**config.mk**
```make
export PLATFORM = ihp-sg13g2
export DESIGN_NAME = poly_dds_bank
export DESIGN_NICKNAME = d
export VERILOG_FILES = /design/src/rtl/poly_dds_bank.sv
export SDC_FILE = /design/constraint.sdc
export NUM_CORES = 1
export LEC_CHECK = 0
export BUFFER_PORTS_ARGS = -buffer_cell sg13g2_buf_2
export CORE_UTILIZATION = 62
export DETAILED_ROUTE_END_ITERATION = 16
export GPL_TIMING_DRIVEN = 0
export PLACE_DENSITY = 0.82
export SYNTH_ARGS = -nofsm -noshare
export SYNTH_HDL_FRONTEND = slang
export SYNTH_SLANG_ARGS = --single-unit
```
**constraint.sdc**
```tcl
create_clock -name clk -period 2.55 [get_ports clk]
set_input_delay 0.51 -clock clk [delete_from_list [all_inputs] [get_ports clk]]
set_output_delay 0.51 -clock clk [all_outputs]
set_load 0.01 [all_outputs]
```
**src/rtl/poly_dds_bank.sv**
```systemverilog
// Polyphonic DDS phase-accumulator bank: one shared adder sweeps all voices per
// sample tick, two cycles per voice (store read, then update and write-back).
module poly_dds_bank #(
  parameter int  NUM_VOICES = 16,
  parameter int  ACC_W      = 32,
  parameter int  OUT_W      = 10,
  localparam int VW         = $clog2(NUM_VOICES)
) (
  input  logic             clk,
  input  logic             reset,
  input  logic             tick,
  input  logic             cfg_we,
  input  logic             cfg_sync,
  input  logic [VW-1:0]    cfg_addr,
  input  logic [ACC_W-1:0] cfg_delta,
  output logic             out_valid,
  output logic [VW-1:0]    out_voice,
  output logic [OUT_W-1:0] out_phase,
  output logic             out_wrap,
  output logic             busy,
  output logic             frame_done,
  output logic             overrun
);

  localparam logic [VW-1:0] LAST_V = VW'(NUM_VOICES - 1);
  localparam logic [VW:0]   NV_EXT = (VW + 1)'(NUM_VOICES);

  typedef enum logic [1:0] {S_INIT, S_IDLE, S_READ, S_UPDATE} state_t;

  state_t                state;
  logic [VW-1:0]         v;
  logic [VW-1:0]         init_cnt;
  logic [NUM_VOICES-1:0] pending;

  logic [ACC_W-1:0] acc_mem   [NUM_VOICES];
  logic [ACC_W-1:0] delta_mem [NUM_VOICES];
  logic [ACC_W-1:0] acc_rd;
  logic [ACC_W-1:0] delta_rd;
  logic [ACC_W:0]   sum;
  logic             cfg_ok;

  // Config port is dead during INIT and for addresses past the last voice.
  assign cfg_ok = (state != S_INIT) && ({1'b0, cfg_addr} < NV_EXT);
  assign busy   = (state != S_IDLE);

  // A pending sync restarts the voice from phase 0, so the carry is always clear.
  always_comb begin
    sum = {1'b0, acc_rd} + {1'b0, delta_rd};
    if (pending[v]) sum = {1'b0, delta_rd};
  end

  // NOTE: the store arrays have no reset; their contents are defined by the INIT sweep.
  always_ff @(posedge clk) begin
    if (state == S_INIT) begin
      acc_mem[init_cnt]   <= '0;
      delta_mem[init_cnt] <= '0;
    end else begin
      if (state == S_UPDATE) acc_mem[v] <= sum[ACC_W-1:0];
      if (cfg_we && cfg_ok)  delta_mem[cfg_addr] <= cfg_delta;
    end
    if (state == S_READ) begin
      acc_rd   <= acc_mem[v];
      delta_rd <= delta_mem[v];
    end
  end

  always_ff @(posedge clk or negedge reset) begin
    if (!reset) begin
      state      <= S_INIT;
      init_cnt   <= '0;
      v          <= '0;
      pending    <= '0;
      overrun    <= 1'b0;
      out_valid  <= 1'b0;
      out_voice  <= '0;
      out_phase  <= '0;
      out_wrap   <= 1'b0;
      frame_done <= 1'b0;
    end else begin
      out_valid  <= 1'b0;
      frame_done <= 1'b0;
      if (tick && (state == S_READ || state == S_UPDATE)) overrun <= 1'b1;

      case (state)
        S_INIT: begin
          if (init_cnt == LAST_V) state <= S_IDLE;
          else                    init_cnt <= init_cnt + VW'(1);
        end
        S_IDLE: begin
          if (tick) begin
            v     <= '0;
            state <= S_READ;
          end
        end
        S_READ: state <= S_UPDATE;
        S_UPDATE: begin
          out_valid <= 1'b1;
          out_voice <= v;
          out_phase <= sum[ACC_W-1 -: OUT_W];
          out_wrap  <= sum[ACC_W];
          if (v == LAST_V) begin
            frame_done <= 1'b1;
            state      <= S_IDLE;
          end else begin
            v     <= v + VW'(1);
            state <= S_READ;
          end
        end
        default: state <= S_INIT;
      endcase

      // NOTE: the set is written after the clear so that, as the later non-blocking
      // assignment, it wins when both hit the same voice in one cycle.
      if (state == S_UPDATE) pending[v] <= 1'b0;
      if (cfg_sync && cfg_ok) pending[cfg_addr] <= 1'b1;
    end
  end

endmodule
```
==> results of run 1 <==
cell families after synthesis:
family | after synthesis | share of synthesized area [%]
DFF | 1132 | 57.3
muxes | 395 | 14.1
buffers and inverters | 615 | 5.67
xor gates and xnor gates | 64 | 0.959
other | 1 | 0.00749
AOI/OAI and AO/OA | 1158 | 11.0
and+or+nand+nor | 1417 | 11.0
repair_timing:
item                       CTS  global route
setup endpoints to repair  470           475
pin swaps                   15            55
resized for setup           84           152
setup buffers               14            59
state kept, by name (all words and copies together), names as in the netlist:
name and flops:
acc_mem 512, acc_rd 32, delta_mem 512, delta_rd 32
frame_done 1, init_cnt 4, out_phase 10, out_valid 1
out_voice 4, out_wrap 1, overrun 1, pending 16
state 2, v 4
area by class of cell:
| cell class | instances | area, sq um | share of cell area (%) |
|---|---|---|---|
| multi-input cells | 3034 | 36000 | 30.3 |
| repair buffers | 514 | 4550 | 3.83 |
| clock buffers | 205 | 9300 | 7.82 |
| plain buffers | 577 | 5530 | 4.65 |
| tie cells | 1088 | 7900 | 6.64 |
| inverters | 28 | 158 | 0.133 |
| clock inverters | 1 | 10.9 | 0.00915 |
| flip-flops and latches | 1132 | 55500 | 46.6 |
cell usage in the layout (no fill, tap or decap), types with 16 or more instances in the layout:
cell type	count
sg13g2_buf_1	789
sg13g2_xnor2_1	39
sg13g2_nand3_1	54
sg13g2_tiehi	1088
sg13g2_buf_8	60
sg13g2_xor2_1	25
sg13g2_nor2_1	53
sg13g2_mux4_1	325
sg13g2_mux2_1	69
sg13g2_buf_16	221
sg13g2_nand2b_1	18
sg13g2_buf_4	30
sg13g2_or2_1	16
sg13g2_inv_1	27
sg13g2_dfrbpq_1	1124
sg13g2_o21ai_1	1101
sg13g2_buf_2	196
sg13g2_nand2_1	1190
sg13g2_a21oi_1	22
final timing paths:
| path | startpoint | to | slack, ps | cells after the start |
|---|---|---|---|---|
| worst min register to register | overrun | overrun | 280 | 1 |
| min in group asynchronous | reset | out_voice[0] | 330 | 1 |
| worst max-delay path | delta_rd[12] | acc_mem[15][31] | -20 | 20 |
| worst max register to register | delta_rd[12] | acc_mem[15][31] | -20 | 20 |
| worst min-delay path | overrun | overrun | 280 | 1 |
| max in group asynchronous | reset | init_cnt[0] | 1230 | 4 |
stage by stage:
| stage | power, mW | std cells | setup TNS (ps) |
|---|---|---|---|
| final | 71.5 | 6579 | -42.8 |
| after detailed placement | 52.7 | 6310 | -87270 |
| after floorplan | 46.3 | 5869 | 0 |
| after global routing | 73.3 | 6579 | -4120 |
| after CTS | 70.3 | 6526 | 0 |
| after global placement | 50.9 | 5923 | -5150 |
power by group through the flow:
stage | Sequential [mW] | Combinational [mW] | Clock (mW)
after floorplan | 33.2 | 13.1 | 0
after detailed placement | 33.9 | 18.8 | 0
after global placement | 33.6 | 17.3 | 0
final | 33.9 | 20.2 | 17.4
after global routing | 34.2 | 21.2 | 17.9
after CTS | 33.8 | 19.2 | 17.3
per-layer routing:
layer,wire length [microns],vias to the layer above,share of wire [%],track usage (%)
Metal2,121000,21500,46,43.1
Metal1,-,20300,-,-
Metal5,2090,-,0.80,0.284
Metal4,35300,136,14,3.76
Metal3,103000,3371,39,25.3
==> results by stage, run 1 <==
Logic synthesis:
- Counting distinct cell types in the post-synthesis netlist gives 40.
- The mean cell area of the mapped netlist is approximately 20 sq um.
- In the synthesized netlist, the cells that appear most often are sg13g2_nand2_1 (1202), sg13g2_dfrbpq_1 (1132), sg13g2_o21ai_1 (1101).
- The mapped netlist covers between 0.09 and 0.1 sq mm.
- The sequential share of the synthesized area is 57.3%.
- The total of warnings raised by yosys is 1.
- The most common cell in the synthesized netlist is sg13g2_nand2_1.
- The synthesized design contains 1132 register bits.
- The largest area contributor in the netlist is sg13g2_dfrbpq_1.
- In the synthesized netlist the dominant register cell turns out to be sg13g2_dfrbpq_1.
- In this run the biggest area consumer among cell types represents a little under three fifths of the synthesized area.
- In the synthesized netlist, the number of instances is 4782.
- After synthesis, the cell types taking the most area are sg13g2_dfrbpq_1 (57%), sg13g2_mux4_1 (13%), sg13g2_o21ai_1 (10%).

Die:
- The row count is between 100 and 150.
- The die extent in y is 430 microns.
- The overall die area is about 0.19 sq mm.
- During I/O placement, the number of pins put on the boundary was 60.
- For this configuration, the core starts out at a cell density of between 60 and 70%.
- The die width is roughly 430 microns.
- The number of tapcells is 0.
- The core region is ~0.16 sq mm.

Global route:
- The wire length of the first global-routing pass is ~360 mm.
- Global routing finished with a remaining overflow of 0.
- Global routing consumed, over all layers together, between 10% and 20% of the routing resources.
- The number of global-route vias before repair is 42300.
- Entering global routing, the biggest net connects 17 pins.
- The initial antenna violation count is 1.

Pwr:
- The clock network fraction of total power is 24.4%.
- Power spread over the standard cell area amounts to roughly 600 mW/mm^2.
- Net switching is about 25% of the power.
- The share of total power dissipated in combinational logic is roughly 28%.
- Summed over all nets, the switching power comes to 18.2 mW.
- Cell internal power was estimated by the tool at 53.3 mW.
- The worst-case IR drop observed on VDD is 25200 uV.
- In this run the static leakage power is roughly 3200 nW.
- The sequential cell fraction of total power is 47.4%.

Worst setup path:
- The buffer and inverter count on the worst path is 8.
- Walking the worst path, the cells encountered are buf_8, and2_2, a221oi_1, buf_2, o21ai_1, a22oi_1, nand3b_1, o21ai_1, buf_4, o21ai_1, buf_4, a221oi_1, buf_2, or3_1, nand3_1, xor2_1, buf_8, buf_16, buf_16, o21ai_1.
- The kind of launch point of the worst setup path is a flop.
- STA classifies the critical path endpoint as a flop.
- The data arrival time of the critical path is between 2000 and 3000 ps.
- At the worst endpoint, the required time is about 2800 ps.
- The library cell appearing most often on the critical path is sg13g2_o21ai_1.
- The highest net fanout along the worst path is 8.
- Among cell families on the critical path, the largest total delay comes from compound AO/OA/AOI/OAI gates.
- The delay contributed by the slowest stage of the critical path is approximately 200 ps.
- The setup path with the least slack is of type reg2reg.
- On the critical path, the stage with the largest delay is an instance of sg13g2_a22oi_1.

CTS:
- The tree is rooted in a sg13g2_buf_16.
- TritonCTS built the clock tree.
- The number of hold buffers added after CTS is 0.
- At the later pin of the worst-skew pair, clock insertion delay measures between 400 and 500 ps.
- The clock input transition at the sequential cells of the worst setup and hold paths is 30 ps.
- CTS saw about 1100 sinks.
- The number of CTS-inserted buffers is between 150 and 200.
- The H-tree depth is 5.
- The maximum count of clock buffers along a single path is 4.

Placement:
- The congestion estimate from routability-driven global placement came to approximately 0.49.
- The detailed placement HPWL is just under 200 mm.
- The worst slack after detailed placement is -782 ps.
- Once placement finished, the instance area stood at about 0.11 sq mm.
- During placement, the flow inserted port buffers numbering 54.

Final layout:
- The ratio of cells with drive above 1 in the final layout is about 8.4%.
- The number of filler instances in the final layout is roughly 5600.
- For this run, the post-layout net count is 6607.
- The diode insertion count for antenna repair is 0.
- After routing the design area is 0.119 sq mm.
- The layout overhead on the synthesized area is 22.8%.
- The share of the core filled with cells is 76.7%.

Status:
- The checks that failed: fanout limit, setup timing.
- The run finished, with violations left.

Timing:
- The hold violation total from the final report is 0.
- The worst hold slack is 281 ps.
- The headroom to the max-slew limit is around 71%.
- The share of the clock period used by the worst path after layout is 101%.
- For the final database, setup skew stands at about 19 ps.
- For this run, the top clock speed supported by timing is 389 MHz.
- The final setup slack of the worst path is -21.3 ps.
- The max-slew violation count is 0.
- The max-fanout violation count was 1.
- For the pin with the worst max-slew slack, the measured transition is between 700 and 800 ps.
- Setup repair after global routing could not meet its margin everywhere.
- Setup violations remaining at the end of the flow were counted as 3.
- The smallest clock period supported by the final layout is computed as about 2600 ps.

Detailed routing:
- The first-iteration detailed-routing DRC count is roughly 4800.
- After detailed routing, the number of remaining DRC violations is 0.
- After detailed routing, the total wire length is 261 mm.
- The routed layout has ~45000 vias.
- The total iterations of the first detailed-routing run is 5.
- Using the TritonRoute via totals, the vias-per-cell ratio works out to between 6 and 7.
- The average wire length per cell after detail routing is 39.7 microns.
- The count of nets left with antenna violations once routing finished came out at 0.

Hold path:
- The worst hold path class is reg2reg.

Flow run:
- Max-cap violations in this run came to 0.
No activity file was read; power rests on OpenSTA's default activity.
==> inputs of run 2 (changes only) <==
Settings changed: CELL_PAD_IN_SITES_DETAIL_PLACEMENT set to 2, CELL_PAD_IN_SITES_GLOBAL_PLACEMENT set to 2, CORE_UTILIZATION 62 to 45, PLACE_DENSITY 0.82 to not set, PLACE_DENSITY_LB_ADDON set to 0.1.
==> run 2 against run 1 <==
Net effect: the flow finishes with violations (fanout limit); critical path depth up 1; cell area grew 0.40%; die area grew 34%; final cell count increased by 0.27%; sequential share of layout area is 0.17 points lower; core utilization decreased by 21 points; setup slack improved by 33 ps; flip-flop and latch count unchanged; maximum frequency up 1.3%; wire length rose by 17%; sequential power about the same; non-clock buffer count grew 18; critical path type unchanged; largest cell class unchanged; largest power group unchanged.
==> results by stage, run 2 (same netlist as run 1, synthesis figures left out) <==
Detailed routing:
- The amount of wire on Metal3 after detailed routing is 139 mm (was 103 mm).
- The per-cell via count in the routed design is 6.42 (was 6.88).
- The Metal4 wire length came to 9.52 mm (was 35.3 mm).
- The total wire length after detailed routing was 305 mm (was 261 mm).
- The total iterations of the first detailed-routing run is 5 (unchanged).
- The remaining antenna violation count was 0 (unchanged).
- The Metal2 wire length is 156 mm (was 121 mm).
- The DRC violation count after routing came to 0 (unchanged).
- The routed via count is 42400 (was 45300).
- The first-iteration detailed-routing DRC count came to 2898 (was 4817).
- The average wire length per cell after detail routing came to 46.2 microns (was 39.7 microns).

Timing:
- The final setup violation count is 0 (was 3).
- The headroom to the max-slew limit was 68.6% (was 71.1%).
- The timing-limited maximum frequency came to 394 MHz (was 389 MHz).
- The final setup slack of the worst path is 11.2 ps (was -21.3 ps).
- RSZ-0062 raised after global routing: true (unchanged).
- The final clock skew is 15.9 ps (was 19.1 ps).
- The time the worst path needs with I/O delays and setup is 2540 ps (was 2570 ps).
- The pin slew with the least headroom to its limit was 787 ps (was 724 ps).
- The max-slew violation count came to 0 (unchanged).
- The max-fanout violation count is 1 (unchanged).
- The hold violation total from the final report is 0 (unchanged).
- The share of the clock period used by the worst path after layout was 99.6% (was 101%).

Final layout:
- The most frequent standard cell in the layout excluding fill and tap cells is sg13g2_nand2_1 (unchanged).
- The layout overhead on the synthesized area is 23.3% (was 22.8%).
- The non-filler instance count after layout is 6597 (was 6579).
- The diode insertion count for antenna repair was 0 (unchanged).
- The count of nets after finishing is 6625 (was 6607).
- The ratio of cells with drive above 1 in the final layout is 10.6% (was 8.39%).
- The final standard cell area without fillers is 0.119 sq mm (about the same).
- Biggest regs: acc_mem: 512 flops, delta_mem: 512 flops (unchanged).
- The share of the core filled with cells came to 55.9% (was 76.7%).
- Commonest cells after routing, fill and taps aside: sg13g2_nand2_1 (1179), sg13g2_dfrbpq_1 (1117), sg13g2_o21ai_1 (1101) (was sg13g2_nand2_1 (1190), sg13g2_dfrbpq_1 (1124), sg13g2_o21ai_1 (1101)).

Die:
- The core area is 0.214 sq mm (was 0.155 sq mm).
- The number of tapcells is 0 (unchanged).
- The row count is 122 (was 104).
- The die extent in y is 499 microns (was 430 microns).
- The number of I/O pins is 60 (unchanged).
- The die width is 499 microns (was 430 microns).
- The overall die area is 0.249 sq mm (was 0.185 sq mm).
- The effective utilization at floorplan came to 45.3% (was 62.4%).

Global route:
- The total track usage was 15.4% (was 17.6%).
- The largest net degree at the start of global routing is 17 (unchanged).
- The number of global-route vias before repair is 44200 (was 42300).
- The wire length of the first global-routing pass is 419 mm (was 365 mm).
- The overall overflow remaining after global route is 0 (unchanged).
- The initial antenna violation count is 5 (was 1).

Placement:
- The worst slack after detailed placement came to -1070 ps (was -782 ps).
- The standard cell area after detailed placement was 0.108 sq mm (unchanged).
- The number of instances in the placed design is 6310 (unchanged).
- The global placer's final weighted congestion is 0.463 (was 0.488).
- The number of buffers added on ports is 54 (unchanged).
- The detailed placement HPWL is 239 mm (was 194 mm).

CTS:
- The maximum count of clock buffers along a single path was 4 (unchanged).
- The number of CTS-inserted buffers is 191 (unchanged).
- The TritonCTS clock tree is built (unchanged).
- The count of clock tree sinks was 1132 (unchanged).
- The H-tree depth was 5 (unchanged).
- The library cell used as clock root buffer is sg13g2_buf_16 (unchanged).
- The clock input transition at the sequential cells of the worst setup and hold paths was 30 ps (about the same).
- The worst-skew pair later-pin latency was 430 ps (was 420 ps).

Status:
- Run status: complete, but fails checks (unchanged).
- Violations in the final reports: fanout limit (was fanout limit, setup timing).

Worst setup path:
- The kind of end point of the critical path is a flop (unchanged).
- The kind of launch point of the worst setup path is a flop (unchanged).
- The classification of the worst setup path is reg2reg (unchanged).
- The data arrival time of the critical path is 2850 ps (about the same).
- The highest net fanout along the worst path is 8 (unchanged).
- The data required time at the worst endpoint came to 2860 ps (was 2830 ps).

Pwr:
- The cell leakage power is 6560 nW (was 3210 nW).
- The total power divided by cell area is 609 mW/mm^2 (was 601 mW/mm^2).
- The worst vdd rail ir drop is 30000 uV (was 25200 uV).

Hold path:
- The worst hold path class is reg2reg (unchanged).

Flow run:
- The number of maximum-capacitance violations is 0 (unchanged).
run 2: path summary, 6_finish.rpt:
kind,start,end,slack [ps],cells after the start
worst max-delay path,delta_rd[9],acc_mem[5][19],10,21
worst max register to register,delta_rd[9],acc_mem[5][19],10,21
min in group asynchronous,reset,out_phase[2],710,2
max in group asynchronous,reset,out_voice[3],790,6
worst min register to register,acc_mem[7][31],acc_mem[7][31],280,2
worst min-delay path,acc_mem[7][31],acc_mem[7][31],280,2
run 2: report_power, final:
part | internal (mW) | total [mW] | switching, mW
clock network | 11.7 | 17.7 | 5.95
logic | 9.80 | 21.2 | 11.4
registers | 31.9 | 33.8 | 1.97
run 2: critical path, stage by stage, from the launching register on:
cell and delay, ps:
sg13g2_dfrbpq_2 220, sg13g2_buf_8 90, sg13g2_buf_1 70, sg13g2_or2_1 70, sg13g2_nand4_1 180, sg13g2_nor3_2 130, sg13g2_a221oi_1 90, sg13g2_buf_4 120
sg13g2_o21ai_1 90, sg13g2_buf_2 120, sg13g2_buf_2 90, sg13g2_nand2_2 50, sg13g2_a21o_1 150, sg13g2_o21ai_1 70, sg13g2_a21oi_1 110, sg13g2_nor3_2 200
sg13g2_buf_8 140, sg13g2_buf_16 80, sg13g2_buf_16 70, sg13g2_buf_16 70, sg13g2_mux2_1 180, sg13g2_nand2_2 40
run 2: metal layers:
layer	up-vias	GRT usage [%]	part of all wire, %
Metal1	20300	-	-
Metal2	21100	36.4	51
Metal3	921	25.6	46
Metal4	18	0.451	3.1
Metal5	-	0	0.056
run 2: area by class of cell:
cell class / count / area, sq um
buffer: 565 / 5450
clock buffer: 205 / 9300
clock inverter: 1 / 10.9
fill: 12200 / 94200
inverter: 28 / 158
multi-input combinational: 3034 / 36100
sequential: 1132 / 55500
tie: 1088 / 7900
timing repair buffer: 544 / 5050
run 2: repair_timing:
action                     in CTS  in global routing
setup buffers                  21                 83
setup endpoints to repair     809                800
resized for setup             192                225
gates cloned                    0                  0
hold buffers                    0                  0
pin swaps                      19                 65
run 2: stage by stage:
stage               hold slack (ps)  total power, mW  setup TNS [ps]
global placement                270             52.4          -22010
global route                    214             74.8           -1260
floorplan                       262             46.3               0
finish                          280             72.7               0
CTS                             219             71.8               0
detailed placement              275             54.1         -193100
==> inputs of run 3 (changes only) <==
Settings changed: PLACE_DENSITY set to 0.85, PLACE_DENSITY_LB_ADDON 0.1 to not set.
==> run 3 against run 2 <==
Net effect: the flow finishes with violations (fanout limit, setup timing); clock power is essentially flat; global-route usage grew 0.47 points; critical path depth is the same; via count grew 4.7%; critical path type unchanged; highest routed layer unchanged.
==> results by stage, run 3 (same netlist as run 1, synthesis figures left out) <==
CTS:
- The TritonCTS clock tree is built (unchanged).
- The clock input transition at the sequential cells of the worst setup and hold paths is 30 ps (about the same).
- The H-tree depth came to 5 (unchanged).
- The count of clock tree sinks is 1132 (unchanged).
- The worst-skew pair later-pin latency came to 430 ps (about the same).
- The maximum count of clock buffers along a single path is 4 (unchanged).
- The number of CTS-inserted buffers is 191 (unchanged).
- The number of hold buffers added after CTS is 0 (unchanged).
- The library cell used as clock root buffer is sg13g2_buf_16 (unchanged).

Hold path:
- The number of instances on the worst hold path is 2 (unchanged).
- The worst hold path class was reg2reg (unchanged).

Detailed routing:
- The average wire length per cell after detail routing is 48.8 microns (was 46.2 microns).
- The total iterations of the first detailed-routing run is 5 (unchanged).
- The total wire length after detailed routing was 322 mm (was 305 mm).
- The per-cell via count in the routed design came to 6.72 (was 6.42).
- The routed via count is 44400 (was 42400).
- The first-iteration detailed-routing DRC count is 3477 (was 2898).
- The DRC violation count after routing is 0 (unchanged).
- The remaining antenna violation count came to 0 (unchanged).

Global route:
- The fraction of Metal4 tracks used by global routing came to 0.540% (was 0.451%).
- The largest net degree at the start of global routing is 17 (unchanged).
- The most used routing layer in global routing is Metal2 (unchanged).
- The initial antenna violation count is 3 (was 5).
- The global-route track usage on Metal3 is 25.0% (was 25.6%).
- The total track usage is 15.9% (was 15.4%).
- The Metal2 global-route usage is 39.2% (was 36.4%).
- The wire length of the first global-routing pass is 432 mm (was 419 mm).
- The overall overflow remaining after global route is 0 (unchanged).
- The number of global-route vias before repair was 44800 (was 44200).

Timing:
- The headroom to the max-slew limit came to 69.6% (was 68.6%).
- The final setup slack of the worst path is -84.4 ps (was 11.2 ps).
- The pin slew with the least headroom to its limit came to 762 ps (was 787 ps).
- RSZ-0062 raised after global routing: true (unchanged).
- The max-slew violation count came to 0 (unchanged).
- The time the worst path needs with I/O delays and setup is 2630 ps (was 2540 ps).
- The final setup violation count is 48 (was 0).
- The max-fanout violation count is 2 (was 1).
- The timing-limited maximum frequency is 380 MHz (was 394 MHz).
- The summed negative setup slack over all endpoints came to -1690 ps (was 0 ps).
- The share of the clock period used by the worst path after layout is 103% (was 99.6%).
- The hold violation total from the final report came to 0 (unchanged).
- The final clock skew is 17.9 ps (was 15.9 ps).

Status:
- Run status: complete, but fails checks (unchanged).
- Violations in the final reports: fanout limit, setup timing (was fanout limit).

Final layout:
- Biggest regs: acc_mem: 512 flops, delta_mem: 512 flops (unchanged).
- The share of the core filled with cells is 56.0% (was 55.9%).
- The most frequent standard cell in the layout excluding fill and tap cells is sg13g2_nand2_1 (unchanged).
- The number of filler instances in the final layout was 12100 (was 12200).
- The layout overhead on the synthesized area is 23.6% (was 23.3%).
- The count of nets after finishing is 6621 (was 6625).
- The area used by multi-input combinational logic is 0.0361 sq mm (about the same).
- The register area is 0.0555 sq mm (about the same).
- The ratio of cells with drive above 1 in the final layout is 10.5% (was 10.6%).
- Commonest cells after routing, fill and taps aside: sg13g2_nand2_1 (1175), sg13g2_dfrbpq_1 (1118), sg13g2_o21ai_1 (1101) (was sg13g2_nand2_1 (1179), sg13g2_dfrbpq_1 (1117), sg13g2_o21ai_1 (1101)).

Worst setup path:
- The kind of cell adding the most delay to the critical path is buffers and inverters (unchanged).
- The delay contributed by the slowest stage of the critical path is 230 ps (was 220 ps).
- The data arrival time of the critical path is 2940 ps (was 2850 ps).
- The kind of end point of the critical path is a flop (unchanged).
- The slowest stage cell on the critical path is sg13g2_nor3_2 (was sg13g2_dfrbpq_2).
- The buffer and inverter count on the worst path was 9 (unchanged).
- The classification of the worst setup path is reg2reg (unchanged).
- Cells traversed along the worst timing path: buf_8, xor2_1, nand3_1, o21ai_1, buf_2, a221oi_1, buf_4, o21ai_1, buf_2, buf_2, nand2_2, a21o_1, o21ai_1, a21oi_1, nor3_2, buf_8, buf_16, buf_16, buf_16, mux2_1, nand2_2 (was buf_8, buf_1, or2_1, nand4_1, nor3_2, a221oi_1, buf_4, o21ai_1, buf_2, buf_2, nand2_2, a21o_1, o21ai_1, a21oi_1, nor3_2, buf_8, buf_16, buf_16, buf_16, mux2_1, nand2_2).
- The critical path depth in cells came to 21 (unchanged).
- The worst reg-to-reg path cell count was 21 (unchanged).
- The data required time at the worst endpoint came to 2860 ps (about the same).
- The kind of launch point of the worst setup path is a flop (unchanged).
- The highest net fanout along the worst path is 8 (unchanged).

Die:
- The overall die area is 0.249 sq mm (unchanged).
- The effective utilization at floorplan is 45.3% (unchanged).
- The number of I/O pins is 60 (unchanged).
- The die width is 499 microns (unchanged).
- The number of tapcells was 0 (unchanged).
- The core area is 0.214 sq mm (unchanged).
- The row count was 122 (unchanged).
- The die extent in y is 499 microns (unchanged).

Placement:
- The global placer's final weighted congestion is 0.463 (about the same).
- The detailed placement HPWL is 238 mm (was 239 mm).
- The number of buffers added on ports is 54 (unchanged).

Flow run:
- The number of maximum-capacitance violations was 0 (unchanged).

Pwr:
- The worst vdd rail ir drop was 33800 uV (was 30000 uV).
- The total power divided by cell area is 614 mW/mm^2 (was 609 mW/mm^2).
- The cell leakage power was 6600 nW (was 6560 nW).
==> run 3: cell types whose count changed in the layout (fill, tap and decap cells not counted), sizes merged <==
| cell | delta |
|---|---|
| antennanp | +7 |
| buf | -4 |
==> run 3: path summary, 6_finish.rpt <==
path,end,slack (ps),startpoint
worst max-delay path,acc_mem[5][19],-80,delta_rd[6]
worst min-delay path,delta_mem[4][6],280,delta_mem[4][6]
worst max register to register,acc_mem[5][19],-80,delta_rd[6]
worst min register to register,delta_mem[4][6],280,delta_mem[4][6]
max in group asynchronous,v[0],1140,reset
min in group asynchronous,out_phase[2],630,reset
==> run 3: area by class of cell <==
cell class | count | area share (%)
flip-flops and latches | 1132 | 46.4
multi-input cells | 3034 | 30.1
clock inverters | 1 | 0.00910
diodes | 7 | 0.0318
clock buffers | 205 | 7.77
repair buffers | 539 | 4.31
tie cells | 1088 | 6.60
plain buffers | 566 | 4.65
inverters | 28 | 0.132
==> run 3: timing repair <==
item                       CTS  global route
resized for setup          195           248
pin swaps                   17            63
setup endpoints to repair  855           856
setup buffers               13            85
==> run 3: power by group <==
group          total, mW  internal [mW]  switching, mW
Sequential          34.0           31.9           2.14
Combinational       21.7           9.92           11.8
Clock               17.8           11.7           6.07
Total               73.5           53.5           20.0
==> run 3: routing by layer <==
metal	share of wire [%]	up-vias	wire [microns]
Metal5	0.22	-	694
Metal4	4.8	39	15400
Metal3	43	1503	138000
Metal2	52	22500	168000
Metal1	-	20300	-
==> run 3: per-stage QoR <==
step	cell area, sq um	hold slack, ps	std cells	power, mW	setup slack (ps)
floorplan	105000	262	5869	46.3	468
global placement	105000	271	5923	52.2	-552
detailed placement	108000	275	6310	54.0	-1070
CTS	118000	236	6527	72.0	0.749
global route	120000	232	6593	75.4	-129
finish	120000	280	6600	73.5	-84.4
==> run 3: worst reg2reg max path: stages, from the launching register on <==
cell	delay [ps]
sg13g2_dfrbpq_1	190
sg13g2_buf_8	100
sg13g2_xor2_1	140
sg13g2_nand3_1	130
sg13g2_o21ai_1	120
sg13g2_buf_2	100
sg13g2_a221oi_1	80
sg13g2_buf_4	110
sg13g2_o21ai_1	90
sg13g2_buf_2	140
sg13g2_buf_2	100
sg13g2_nand2_2	70
sg13g2_a21o_1	150
sg13g2_o21ai_1	60
sg13g2_a21oi_1	100
sg13g2_nor3_2	230
sg13g2_buf_8	150
sg13g2_buf_16	70
sg13g2_buf_16	70
sg13g2_buf_16	70
sg13g2_mux2_1	190
sg13g2_nand2_2	50
